--- src/rtl/pmp_check_arbiter.sv ---
// Shares one PMP compare datapath between fetch (IF) and LSU check requests, with 1-cycle response slots.
// Optional PMP_ARB_RR_EN: round-robin tie-break; otherwise LSU has fixed priority over IF.
module pmp_check_arbiter #(
  parameter int ADDR_WIDTH = 32,
  parameter int CNT_WIDTH  = 16
) (
  input  logic                  clk,
  input  logic                  rst,
  input  logic                  if_req_vld,
  output logic                  if_req_rdy,
  input  logic [ADDR_WIDTH-1:0] if_req_addr,
  output logic                  if_rsp_vld,
  input  logic                  if_rsp_rdy,
  output logic                  if_rsp_pass,
  input  logic                  lsu_req_vld,
  output logic                  lsu_req_rdy,
  input  logic [ADDR_WIDTH-1:0] lsu_req_addr,
  input  logic                  lsu_req_wr,
  output logic                  lsu_rsp_vld,
  input  logic                  lsu_rsp_rdy,
  output logic                  lsu_rsp_pass,
  input  logic                  csr_wr_pend,
  output logic [ADDR_WIDTH-1:0] chk_addr,
  output logic [1:0]            chk_req_mode,
  input  logic                  chk_pass,
  output logic [CNT_WIDTH-1:0]  deny_cnt
);

  localparam int CH_IF  = 0;
  localparam int CH_LSU = 1;

  localparam logic [1:0] MODE_IDLE  = 2'b00;
  localparam logic [1:0] MODE_LOAD  = 2'b01;
  localparam logic [1:0] MODE_STORE = 2'b10;
  localparam logic [1:0] MODE_FETCH = 2'b11;

  logic [1:0] req_vld;
  logic [1:0] rsp_rdy;
  logic [1:0] elig;
  logic [1:0] gnt;
  logic [1:0] rsp_vld_reg;
  logic [1:0] rsp_pass_reg;
  logic [CNT_WIDTH-1:0] deny_cnt_reg;
  logic gnt_any;

  assign req_vld = {lsu_req_vld, if_req_vld};
  assign rsp_rdy = {lsu_rsp_rdy, if_rsp_rdy};

  // A slot is free if empty or being drained this very cycle (full throughput).
  genvar gi;
  generate
    for (gi = 0; gi < 2; gi++) begin : g_elig
      assign elig[gi] = req_vld[gi] && !csr_wr_pend && (!rsp_vld_reg[gi] || rsp_rdy[gi]);
    end
  endgenerate

`ifdef PMP_ARB_RR_EN
  typedef enum logic {GNT_IF = 1'b0, GNT_LSU = 1'b1} gnt_e;
  gnt_e last_gnt_reg, last_gnt_next;

  always_comb begin
    gnt = 2'b00;
    last_gnt_next = last_gnt_reg;
    if (elig[CH_IF] && (!elig[CH_LSU] || last_gnt_reg == GNT_LSU)) begin
      gnt[CH_IF] = 1'b1;
      last_gnt_next = GNT_IF;
    end else if (elig[CH_LSU]) begin
      gnt[CH_LSU] = 1'b1;
      last_gnt_next = GNT_LSU;
    end
  end

  always_ff @(posedge clk) begin
    if (rst) begin
      last_gnt_reg <= GNT_LSU;
    end else begin
      last_gnt_reg <= last_gnt_next;
    end
  end
`else
  always_comb begin
    gnt = 2'b00;
    if (elig[CH_LSU]) begin
      gnt[CH_LSU] = 1'b1;
    end else if (elig[CH_IF]) begin
      gnt[CH_IF] = 1'b1;
    end
  end
`endif

  assign gnt_any = |gnt;

  always_comb begin
    chk_addr     = '0;
    chk_req_mode = MODE_IDLE;
    if (gnt[CH_IF]) begin
      chk_addr     = if_req_addr;
      chk_req_mode = MODE_FETCH;
    end else if (gnt[CH_LSU]) begin
      chk_addr     = lsu_req_addr;
      chk_req_mode = lsu_req_wr ? MODE_STORE : MODE_LOAD;
    end
  end

  // Response slots: a new grant refills, otherwise a handshake empties; pass is held meanwhile.
  generate
    for (gi = 0; gi < 2; gi++) begin : g_rsp
      always_ff @(posedge clk) begin
        if (rst) begin
          rsp_vld_reg[gi]  <= 1'b0;
          rsp_pass_reg[gi] <= 1'b0;
        end else if (gnt[gi]) begin
          rsp_vld_reg[gi]  <= 1'b1;
          rsp_pass_reg[gi] <= chk_pass;
        end else if (rsp_vld_reg[gi] && rsp_rdy[gi]) begin
          rsp_vld_reg[gi]  <= 1'b0;
        end
      end
    end
  endgenerate

  always_ff @(posedge clk) begin
    if (rst) begin
      deny_cnt_reg <= '0;
    end else if (gnt_any && !chk_pass && deny_cnt_reg != {CNT_WIDTH{1'b1}}) begin
      deny_cnt_reg <= deny_cnt_reg + 1'b1;
    end
  end

  assign if_req_rdy   = gnt[CH_IF];
  assign lsu_req_rdy  = gnt[CH_LSU];
  assign if_rsp_vld   = rsp_vld_reg[CH_IF];
  assign if_rsp_pass  = rsp_pass_reg[CH_IF];
  assign lsu_rsp_vld  = rsp_vld_reg[CH_LSU];
  assign lsu_rsp_pass = rsp_pass_reg[CH_LSU];
  assign deny_cnt     = deny_cnt_reg;

endmodule

--- config.mk ---
export PLATFORM = ihp-sg13g2
export DESIGN_NAME = pmp_check_arbiter
export DESIGN_NICKNAME = d
export VERILOG_FILES = /design/src/rtl/pmp_check_arbiter.sv
export SDC_FILE = /design/constraint.sdc
export NUM_CORES = 1
export LEC_CHECK = 0
export BUFFER_PORTS_ARGS = -buffer_cell sg13g2_buf_4
export CORE_MARGIN = 20
export CORE_UTILIZATION = 40
export CTS_BUF_LIST = sg13g2_buf_16
export CTS_CLUSTER_DIAMETER = 40
export DETAILED_ROUTE_END_ITERATION = 8
export PLACE_DENSITY = 0.78
export SLEW_MARGIN = 15
export SYNTH_ARGS = -nofsm -noshare
export SYNTH_HDL_FRONTEND = slang
export SYNTH_SLANG_ARGS = --single-unit
--- constraint.sdc ---
create_clock -name clk -period 2.7 [get_ports clk]
set_input_delay 0.27 -clock clk [delete_from_list [all_inputs] [get_ports clk]]
set_output_delay 0.27 -clock clk [all_outputs]
set_load 0.01 [all_outputs]
# Word level (Yosys, flattened, before mapping)
# Index checks and enable logic that the tools add are counted.
# classes
reduce_logical,17
n_mux,12
addsub,1
n_eq_ne,1
# op_table
op,n
$mux W32,2
$add A16 B1 Y16 const B,1
$ne A16 B16 Y1 const B,1
$logic_and A1 B1 Y1,8
$mux W1,7
$mux W2,3
$logic_not A1 Y1,4
$reduce_bool A2 Y1,2
$logic_or A1 B1 Y1,2
$reduce_or A2 Y1,1
# totals
regBits,20

# Depth between registers and ports, before layout
# Gate-level depths: netlist (run 1).
# logic_depth
ltp_word,8
ltp_mapped,7

# Least setup slack after synthesis (run 1)
# Ideal clock, no wire load.
# synth_timing
kind,input-to-output
start,input port lsu_rsp_rdy
end,output port chk_addr[23]
stages,7
setup_slack_ns,1.362
arrival_time_ns,1.068
cell_sequence,nand2b_1 -> and2_1 -> or3_1 -> inv_1 -> buf_1 -> a22oi_1 -> inv_1
# synth_via
elab_cells_between_ends,6
classes_between,4 x mux; 2 x reduce/logical
# synth_lines
element,line,rtl
from (decl),20,"input logic lsu_rsp_rdy,"
$logic_or A1 B1 Y1,53,assign elig[gi] = req_vld[gi] && !csr_wr_pend && (!rsp_vld_reg[gi] || rsp_rdy[gi]);
$logic_and A1 B1 Y1,53,
$mux W1,83,if (elig[CH_LSU]) begin
via if_req_rdy,10,"output logic if_req_rdy,"
$mux W32,96,if (gnt[CH_IF]) begin
to (decl),23,"output logic [ADDR_WIDTH-1:0] chk_addr,"
# The timed path passes the listed nets, and every way through them passes these cells.

# Worst setup path after layout (run 1)
# layout_timing
start,input port lsu_rsp_rdy
end,output port chk_addr[3]
# layout_via
elab_chain_len,5
elab_cells_between_ends,6
classes_between,4 x mux; 2 x reduce/logical
# layout_lines
element,line,rtl
$logic_or A1 B1 Y1 (*),53,
$logic_and A1 B1 Y1 (*),53,
$mux W1,83,
$mux W32,99,end else if (gnt[CH_LSU]) begin
$mux W32 (*),96,
# Mark *: on every way between the ends. The rest lies on a longest branch, timed or not.

==> results of run 1 <==
per-layer routing:
| metal | track usage [%] | vias up |
|---|---|---|
| Metal1 | - | 963 |
| Metal2 | 27.5 | 813 |
| Metal3 | 11.4 | 36 |
| Metal4 | 0.540 | 0 |
| Metal5 | 0 | - |
cells in the final DEF (no fill, tap or decap):
master and instances:
a21o_1 1, a21oi_1 9, a22oi_1 33, and2_1 1
and4_1 3, buf_1 13, buf_16 5, buf_4 128
dfrbpq_1 20, inv_1 40, mux2_1 2, nand2_1 10
nand2b_1 4, nand3_1 3, nand4_1 4, nor2_1 13
nor2b_1 1, nor3_1 8, nor4_1 8, nor4_2 1
o21ai_1 3, or2_1 2, or3_1 5, tiehi 20
xnor2_1 8
logic make-up after synthesis:
family / Yosys count / synth area share [%]
buf+inv: 52 / 12.6
flops: 20 / 38.6
mux: 2 / 1.43
compound gates: 46 / 18.9
xor+xnor: 8 / 4.58
simple gates: 63 / 23.6
other cells: 1 / 0.286
critical path, stage by stage:
cell and delay [ps]:
buf_4 60, nand2b_1 90, and2_1 110, nand2b_1 110, inv_1 150, buf_1 180, buf_1 190, a22oi_1 120
inv_1 50, buf_4 90
final cells by class:
| cell class | instances | area, sq um |
|---|---|---|
| clock buffer | 5 | 227 |
| fill | 268 | 1230 |
| inverter | 40 | 218 |
| multi-input combinational | 119 | 1230 |
| sequential | 20 | 980 |
| tie | 20 | 145 |
| timing repair buffer | 141 | 1950 |
stage by stage:
step / instance area [sq um] / util (%) / setup WS (ps) / hold slack [ps] / total power, W
after floorplan: 2680 / - / 1360 / 303 / 0.000458
after detailed placement: 4530 / 75.6 / 990 / 296 / 0.000572
after CTS: 4750 / 79.4 / 985 / 290 / 0.000934
final: 4750 / 79.4 / 993 / 295 / 0.000928
after global routing: 4750 / 79.4 / 810 / 303 / 0.000956
after global placement: 4530 / 75.6 / 1030 / 294 / 0.000569
synthesized netlist by cell type (all sizes together) (4+ instances only):
cell type / count
a21oi: 9
a22oi: 33
buf: 12
dfrbpq: 20
inv: 40
nand2: 10
nand2b: 4
nand4: 4
nor2: 13
nor3: 8
nor4: 9
or3: 5
xnor2: 8
power by group through the flow:
| stage | registers [W] | clock network [W] | logic (W) |
|---|---|---|---|
| finish | 0.000409 | 0.000360 | 0.000159 |
| global route | 0.000410 | 0.000376 | 0.000171 |
| CTS | 0.000409 | 0.000365 | 0.000160 |
| detailed placement | 0.000412 | 0 | 0.000159 |
| global placement | 0.000412 | 0 | 0.000157 |
| floorplan | 0.000413 | 0 | 0.0000451 |
how the worst max path moves through the flow:
stage                      startpoint            to  cells after the start
after floorplan           lsu_rsp_rdy  chk_addr[23]                      7
final                     lsu_rsp_rdy   chk_addr[3]                     10
after CTS                 lsu_rsp_rdy   chk_addr[3]                     10
after detailed placement  lsu_rsp_rdy   chk_addr[3]                     10
after global placement    lsu_rsp_rdy  chk_addr[11]                     10
after global routing      lsu_rsp_rdy   chk_addr[3]                     10
==> key figures, run 1 <==
Run status
  • Status: finished, final reports clean

Hold path
  • Worst hold endpoint: deny_cnt[9]
  • Hold crit path type: in -> reg
  • Hold Crit Depth: 2
  • Worst hold start: rst

Timing
  • Final min period: 1710 ps
  • Peak Freq: 586 MHz
  • Max-fanout violation count: 0
  • Setup TNS: 0 ps
  • Hold Fails Final Rpt: 0
  • Slew Limit Fails: 0
  • Unrepaired setup endpoints after global routing: no
  • Worst-margin pin slew: 422 ps
  • Clock skew after layout: 1.79 ps
  • Final setup violation count: 0
  • Final worst-path cycle share: 63.2%
  • Slew Limit Headroom: 83.2%

Power
  • Power Density: 195 nW/um^2
  • Leakage: 124 nW
  • P_int: 0.000774 W
  • Combinational power share: 17.1%
  • Seq pwr share: 44.1%
  • Clock network power share: 38.8%
  • Sw frac: 16.6%
  • Psw: 0.000155 W
  • Max IR drop VDD: 1460 uV

Floorplanning
  • Die area: 14300 sq um
  • Core Rows: 20
  • Die W: 120 microns
  • Die Y-Extent: 120 microns
  • # IOs: 129
  • Tapcells: 0
  • Initial Utilization: 42.4%
  • Core Area: 5990 sq um

Setup path
  • Crit Path Max Fanout: 8
  • Reg2reg end: deny_cnt[5]
  • R2r setup slk: 1140 ps
  • Crit end category: primary output
  • Critical Path Source Type: input port
  • FF-to-FF path depth: 6
  • Required @ worst endpoint: 2430 ps
  • WS Path Type: in -> out
  • Critical Path AT: 1440 ps
  • Crit Reg-Reg Startpoint: deny_cnt[4]

Routing
  • WL Metal2: 5820 microns
  • Drt drc: 0
  • Post-DR wirelength/cell: 27.8 microns
  • First-pass iteration count of the detailed router: 4
  • Antenna viol nets, final: 0
  • Metal4 WL: 538 microns
  • Highest metal used: Metal4
  • Detailed Route WL: 9600 microns
  • Routed wl Metal3: 3240 microns
  • Drt initial violations: 111
  • Via count: 1812
  • Vias per cell: 5.25

Cells and area
  • Non-Filler Instances: 345
  • Share of cells above drive strength 1: 38.8%
  • Antenna Cells: 0
  • # nets final: 420
  • Number of flip-flops in the largest register: 16
  • Area delta synth->final: 87.3%

Synth
  • Gate Count Post-Synth: 192
  • Top-area cell type share of the netlist area: 38.6%
  • Top post-synthesis cells by area: dfrbpq_1, a22oi_1, inv_1
  • Mapped Avg Cell Area: 13.2 sq um
  • Cell Area, Synth: 2540 sq um
  • Synth unique cells: 24
  • Sequential area share after synthesis: 38.6%
  • FF+latch count, synth: 20
  • Dominant cell type by area after synthesis: dfrbpq_1
  • Synth Flop Type: dfrbpq_1
  • Yosys warning count: 1

GRT
  • Largest net degree at the start of global routing: 9
  • First-pass GRT wire length: 13800 microns
  • Tot GR Track Use: 9.29%
  • GRT Residual Overflow: 0
  • Initial antenna violation count: 0
  • Vias in the first global route: 1778

Clock network
  • Root Driver: buf_16
  • Clock slew at reported path FFs: 20 ps
  • CTS tree: built
  • CTS Buffer Depth: 2
  • Hold_buf cts: 0
  • Post-CTS setup buffers: 0
  • H-Tree Depth: 2
  • CTS sink cnt: 20
  • Post-CTS resize count: 0
  • Worst skew pair latency: 130 ps
  • Cts bufs inserted: 5

Placement
  • Cells after DPL: 340
  • Routability Congestion: 0.596
  • IO Port Bufs: 128
  • DP Wirelength: 8440 microns

Flow run
  • Max cap viols: 0
(Power assumes the default switching activity.)
==> run 2, diff against run 1 <==
--- a/config.mk
+++ b/config.mk
@@ -7,7 +7,7 @@
 export LEC_CHECK = 0
 export BUFFER_PORTS_ARGS = -buffer_cell sg13g2_buf_4
 export CORE_MARGIN = 20
-export CORE_UTILIZATION = 40
+export CORE_UTILIZATION = 38
 export CTS_BUF_LIST = sg13g2_buf_16
 export CTS_CLUSTER_DIAMETER = 40
 export DETAILED_ROUTE_END_ITERATION = 8
==> constraint.sdc (replaced) <==
create_clock -name clk -period 1.5 [get_ports clk]
set_input_delay 0.15 -clock clk [delete_from_list [all_inputs] [get_ports clk]]
set_output_delay 0.15 -clock clk [all_outputs]
set_load 0.01 [all_outputs]
==> run 2 against run 1 <==
Utilization is 0.99 points lower. Worst setup slack lost 880 ps. Wire length grew 1.2%. Global-route usage decreased by 0.15 points. Via count grew 2.4%. Sequential power increased by 80%. First-iteration DRC count shrank 6.3%. Worst hold slack worse by 120 ps. Flip-flop and latch count did not move. Total power increased by 81%. Die area is 3.5% higher. Critical endpoint is now deny_cnt[2].
==> key figures, run 2 (same netlist as run 1, synthesis figures left out) <==
Clock network
  • Cts bufs inserted: 5
  • Clock slew at reported path FFs: 20 ps
  • Post-CTS setup buffers: 0
  • CTS sink cnt: 20
  • Worst skew pair latency: 130 ps
  • CTS Buffer Depth: 2
  • Hold_buf cts: 0
  • H-Tree Depth: 2
  • Post-CTS resize count: 0
  • Root Driver: buf_16
  • CTS tree: built

Placement
  • Worst slack, placed: 156 ps
  • Cells after DPL: 347
  • Routability Congestion: 0.584
  • IO Port Bufs: 128
  • DP Wirelength: 8410 microns

Floorplanning
  • Die Y-Extent: 122 microns
  • Die W: 122 microns
  • Core Rows: 20
  • Initial Utilization: 41.4%
  • # IOs: 129
  • Tapcells: 0
  • Core Area: 6130 sq um
  • Die area: 14800 sq um

Cells and area
  • Most frequent cells in the layout: buf_4, inv_1, a22oi_1
  • Non-Filler Instances: 352
  • Antenna Cells: 0
  • Most common cell after layout, fill and taps aside: buf_4
  • Share of cells above drive strength 1: 38.6%
  • Number of flip-flops in the largest register: 16
  • Area delta synth->final: 89.4%
  • Fillers: 284
  • # nets final: 427

Power
  • Leakage: 126 nW
  • Max IR drop VDD: 3820 uV
  • Power Density: 349 nW/um^2

Hold path
  • Hold crit path type: in -> reg

Timing
  • Max-fanout violation count: 0
  • Peak Freq: 720 MHz
  • Setup TNS: 0 ps
  • Final min period: 1390 ps
  • Final setup violation count: 0
  • Unrepaired setup endpoints after global routing: no
  • Worst-margin pin slew: 359 ps
  • Slew Limit Fails: 0
  • Final WS setup: 110 ps
  • Final worst-path cycle share: 92.6%
  • Clock skew after layout: 2.20 ps
  • Slew Limit Headroom: 85.7%
  • Hold Fails Final Rpt: 0

Setup path
  • Critical Path AT: 1390 ps
  • Required @ worst endpoint: 1500 ps
  • Critical Path Source Type: register
  • WS Path Type: reg -> reg
  • Crit end category: register
  • Crit Path Max Fanout: 8

GRT
  • First-pass GRT wire length: 13900 microns
  • Vias in the first global route: 1848
  • Tot GR Track Use: 9.15%
  • GRT Residual Overflow: 0
  • Initial antenna violation count: 0
  • Largest net degree at the start of global routing: 9

Routing
  • First-pass iteration count of the detailed router: 4
  • Post-DR wirelength/cell: 27.6 microns
  • Drt drc: 0
  • Antenna viol nets, final: 0
  • Vias per cell: 5.27
  • Drt initial violations: 104
  • Detailed Route WL: 9720 microns
  • Via count: 1855

Run status
  • Status: finished, final reports clean

Flow run
  • Max cap viols: 0
-- run 2: cell count changes in the layout (fill, tap and decap cells not counted) --
cell   delta
inv_1     -1
buf_1     +6
buf_2     +1
inv_2     +1
-- run 2: through the flow --
step | hold slack [ps] | util [%] | area (sq um) | total power, W
after floorplan | 256 | - | 2680 | 0.000824
after global placement | 310 | 74.6 | 4580 | 0.00103
final | 171 | 78.4 | 4810 | 0.00168
after global routing | 159 | 78.4 | 4810 | 0.00173
after CTS | 166 | 78.3 | 4800 | 0.00169
after detailed placement | 303 | 74.6 | 4580 | 0.00103
-- run 2: layout make-up --
class | instances | area [sq um] | share of cell area [%]
Clock buffer | 5 | 227 | 4.72
Inverter | 40 | 220 | 4.57
Multi-Input combinational cell | 119 | 1230 | 25.6
Sequential cell | 20 | 980 | 20.4
Tie cell | 20 | 145 | 3.02
Timing Repair Buffer | 148 | 2000 | 41.7
-- run 2: path summary, 6_finish.rpt --
kind | end | startpoint | cells past startpoint | slack [ps]
hold reg to reg | if_rsp_pass | if_rsp_pass | 2 | 310
setup / recovery | deny_cnt[2] | deny_cnt[4] | 7 | 110
setup reg to reg | deny_cnt[2] | deny_cnt[4] | 7 | 110
hold / removal | deny_cnt[10] | rst | 2 | 170
-- run 2: critical path, stage by stage, from the launching register on --
cell      delay, ps
dfrbpq_1        230
nand4_1         170
buf_1           140
nor4_1          240
buf_1           210
nor4_1           80
xnor2_1         110
nor2_1           70
-- run 2: per-layer routing --
| metal | track usage [%] | vias up | wire [microns] |
|---|---|---|---|
| Metal2 | 27.3 | 831 | 6230 |
| Metal4 | 0.294 | 0 | 214 |
| Metal3 | 11.1 | 49 | 3270 |
| Metal1 | - | 975 | - |
| Metal5 | 0 | - | 0 |
-- run 2: power by group --
| part | switching, W | internal [W] |
|---|---|---|
| logic | 0.000115 | 0.000178 |
| clock network | 0.000167 | 0.000484 |
| registers | 0.00000285 | 0.000733 |
==> run 3, diff against run 2 <==
--- a/config.mk
+++ b/config.mk
@@ -5,13 +5,15 @@
 export SDC_FILE = /design/constraint.sdc
 export NUM_CORES = 1
 export LEC_CHECK = 0
+export ABC_AREA = 1
 export BUFFER_PORTS_ARGS = -buffer_cell sg13g2_buf_4
 export CORE_MARGIN = 20
-export CORE_UTILIZATION = 38
+export CORE_UTILIZATION = 39
 export CTS_BUF_LIST = sg13g2_buf_16
 export CTS_CLUSTER_DIAMETER = 40
 export DETAILED_ROUTE_END_ITERATION = 8
-export PLACE_DENSITY = 0.78
+export PLACE_DENSITY = 0.77
+export SKIP_CTS_REPAIR_TIMING = 1
 export SLEW_MARGIN = 15
 export SYNTH_ARGS = -nofsm -noshare
 export SYNTH_HDL_FRONTEND = slang
==> run 3 against run 2 <==
Critical path depth grew 4. Worst hold slack gained 5.3 ps. Clock power shrank 0.8%. Flip-flop and latch count is the same. Largest cell class unchanged. Utilization shrank 2.3 points. Fmax is essentially flat. Non-clock buffer count grew 3. Cell area grew 6.7%. Total power grew 0.19%. Highest routed layer unchanged. Combinational power grew 2%. Clock skew grew 0.61 ps.
==> key figures, run 3 <==
Floorplanning
  • Core Area: 6740 sq um
  • Core Rows: 21
  • Die area: 15700 sq um
  • Die Y-Extent: 125 microns
  • Die W: 125 microns
  • Initial Utilization: 42.3%
  • Tapcells: 0
  • # IOs: 129

Timing
  • Hold Fails Final Rpt: 0
  • Slew Limit Headroom: 92.9%
  • Final setup violation count: 0
  • Setup TNS: 0 ps
  • Slew Limit Fails: 0
  • Peak Freq: 719 MHz
  • Worst-margin pin slew: 177 ps
  • Fin Hold WS: 177 ps
  • Final min period: 1390 ps
  • Clock skew after layout: 2.81 ps
  • Final worst-path cycle share: 92.7%
  • Max-fanout violation count: 0

Cells and area
  • Number of flip-flops in the largest register: 16
  • Fillers: 338
  • Non-Filler Instances: 416
  • Antenna Cells: 0
  • # nets final: 491
  • Most frequent cells in the layout: buf_4, nand2_1, inv_1
  • Share of cells above drive strength 1: 37.0%
  • Most common cell after layout, fill and taps aside: buf_4
  • Area delta synth->final: 79.9%

Clock network
  • H-Tree Depth: 2
  • Root Driver: buf_16
  • Worst skew pair latency: 130 ps
  • CTS sink cnt: 20
  • CTS Buffer Depth: 2
  • Clock slew at reported path FFs: 20 ps
  • CTS tree: built
  • Cts bufs inserted: 5

Routing
  • Antenna viol nets, final: 0
  • First-pass iteration count of the detailed router: 4
  • Post-DR wirelength/cell: 24.6 microns
  • WL Metal2: 5750 microns
  • Metal4 WL: 242 microns
  • Vias per cell: 4.83
  • Via count: 2010
  • Drt drc: 0
  • Drt initial violations: 66
  • Detailed Route WL: 10200 microns
  • Routed wl Metal3: 4240 microns

GRT
  • First-pass GRT wire length: 15000 microns
  • Initial antenna violation count: 0
  • Largest net degree at the start of global routing: 9
  • Tot GR Track Use: 8.88%
  • Vias in the first global route: 1940
  • GRT Residual Overflow: 0

Setup path
  • Crit end category: register
  • Critical Path Source Type: register
  • Crit Reg-Reg Startpoint: deny_cnt[0]
  • Critical Path AT: 1410 ps
  • WS Path Type: reg -> reg
  • Required @ worst endpoint: 1520 ps
  • Crit Path Max Fanout: 3
  • R2r setup slk: 110 ps
  • FF-to-FF path depth: 11
  • Reg2reg end: deny_cnt[14]

Synth
  • Top-area cell type share of the netlist area: 34.4%
  • Top-count cell post-synth: nand2_1
  • FF+latch count, synth: 20
  • Sequential area share after synthesis: 34.4%
  • Cell Area, Synth: 2850 sq um
  • Synth Flop Type: dfrbpq_1
  • Synth cell count leaders: nand2_1, inv_1, o21ai_1, dfrbpq_1, a21oi_1
  • Gate Count Post-Synth: 252
  • Top post-synthesis cells by area: dfrbpq_1, nand2_1, o21ai_1
  • Synth unique cells: 27
  • Mapped Avg Cell Area: 11.3 sq um
  • Yosys warning count: 1
  • Dominant cell type by area after synthesis: dfrbpq_1

Hold path
  • Hold crit path type: in -> reg
  • Worst hold start: rst
  • Hold Crit Depth: 2
  • Worst hold endpoint: if_rsp_vld

Placement
  • Cells after DPL: 407
  • IO Port Bufs: 128
  • DP Wirelength: 9060 microns
  • Routability Congestion: 0.660

Power
  • Max IR drop VDD: 8690 uV
  • Leakage: 145 nW
  • Power Density: 328 nW/um^2

Flow run
  • Max cap viols: 0

Run status
  • Status: finished, final reports clean
## run 3: changes by cell type after synthesis, moves of 5 or more
cell / change
nand2_1: +52
a22oi_1: -33
o21ai_1: +30
inv_1: +13
nand3_1: +8
nor4_1: -8
nor2b_1: +7
a21oi_1: +5
or3_1: -5
xnor2_1: -5
## run 3: logic make-up after synthesis
kind of cell / after synthesis / share of synthesized area, %
and+or+nand+nor: 109 / 31.1
buffers and inverters: 68 / 15.8
xor gates and xnor gates: 4 / 2.04
DFF: 20 / 34.4
AOI/OAI and AO/OA: 50 / 16.4
other: 1 / 0.255
## run 3: stage by stage
step / power (W) / utilization, % / area (sq um) / setup WS (ps)
after floorplan: 0.000832 / - / 2990 / 218
after global placement: 0.00104 / 72.0 / 4860 / 134
after detailed placement: 0.00104 / 72.0 / 4860 / 83.3
after CTS: 0.00170 / 75.4 / 5090 / -14.1
after global routing: 0.00174 / 76.1 / 5130 / -1.68
final: 0.00168 / 76.1 / 5130 / 110
## run 3: worst max-delay path by stage
stage	slack [ps]	endpoint	depth (start not counted)	start
after floorplan	220	deny_cnt[0]	9	deny_cnt[1]
after global placement	130	chk_addr[4]	9	lsu_rsp_rdy
after detailed placement	80	deny_cnt[14]	11	deny_cnt[1]
after CTS	-10	chk_addr[4]	8	if_rsp_vld
after global routing	-2	deny_cnt[14]	11	deny_cnt[0]
final	110	deny_cnt[14]	11	deny_cnt[0]
## run 3: cell type report
cell class	instances	area [sq um]	share of cell area (%)
clock buffers	5	227	4.42
inverters	57	318	6.19
multi-input cells	163	1420	27.6
flip-flops and latches	20	982	19.1
tie cells	20	145	2.83
repair buffers	151	2040	39.8
## run 3: routing by layer
layer	vias to the layer above	global-route usage [%]	share of wire, %
Metal1	1095	-	-
Metal2	877	24.5	56
Metal3	38	12.5	41
Metal4	0	0	2.4
Metal5	-	0	0
## run 3: worst max-delay path, cell delays in order, from the launching register on
cell      delay [ps]
dfrbpq_1         200
nand2_2           70
nor3_2           130
nand4_1          190
buf_2            130
nor2_2            70
nand2_2           70
nor2b_2           60
nand3_1          120
nand2b_1         130
nor2_1            60
nor2b_1           30
## run 3: report_power, final
group          internal, W  switching (W)  total, W
clock             0.000484       0.000161  0.000646
sequential        0.000734     0.00000360  0.000738
combinational     0.000177       0.000123  0.000300
total              0.00140       0.000288   0.00168
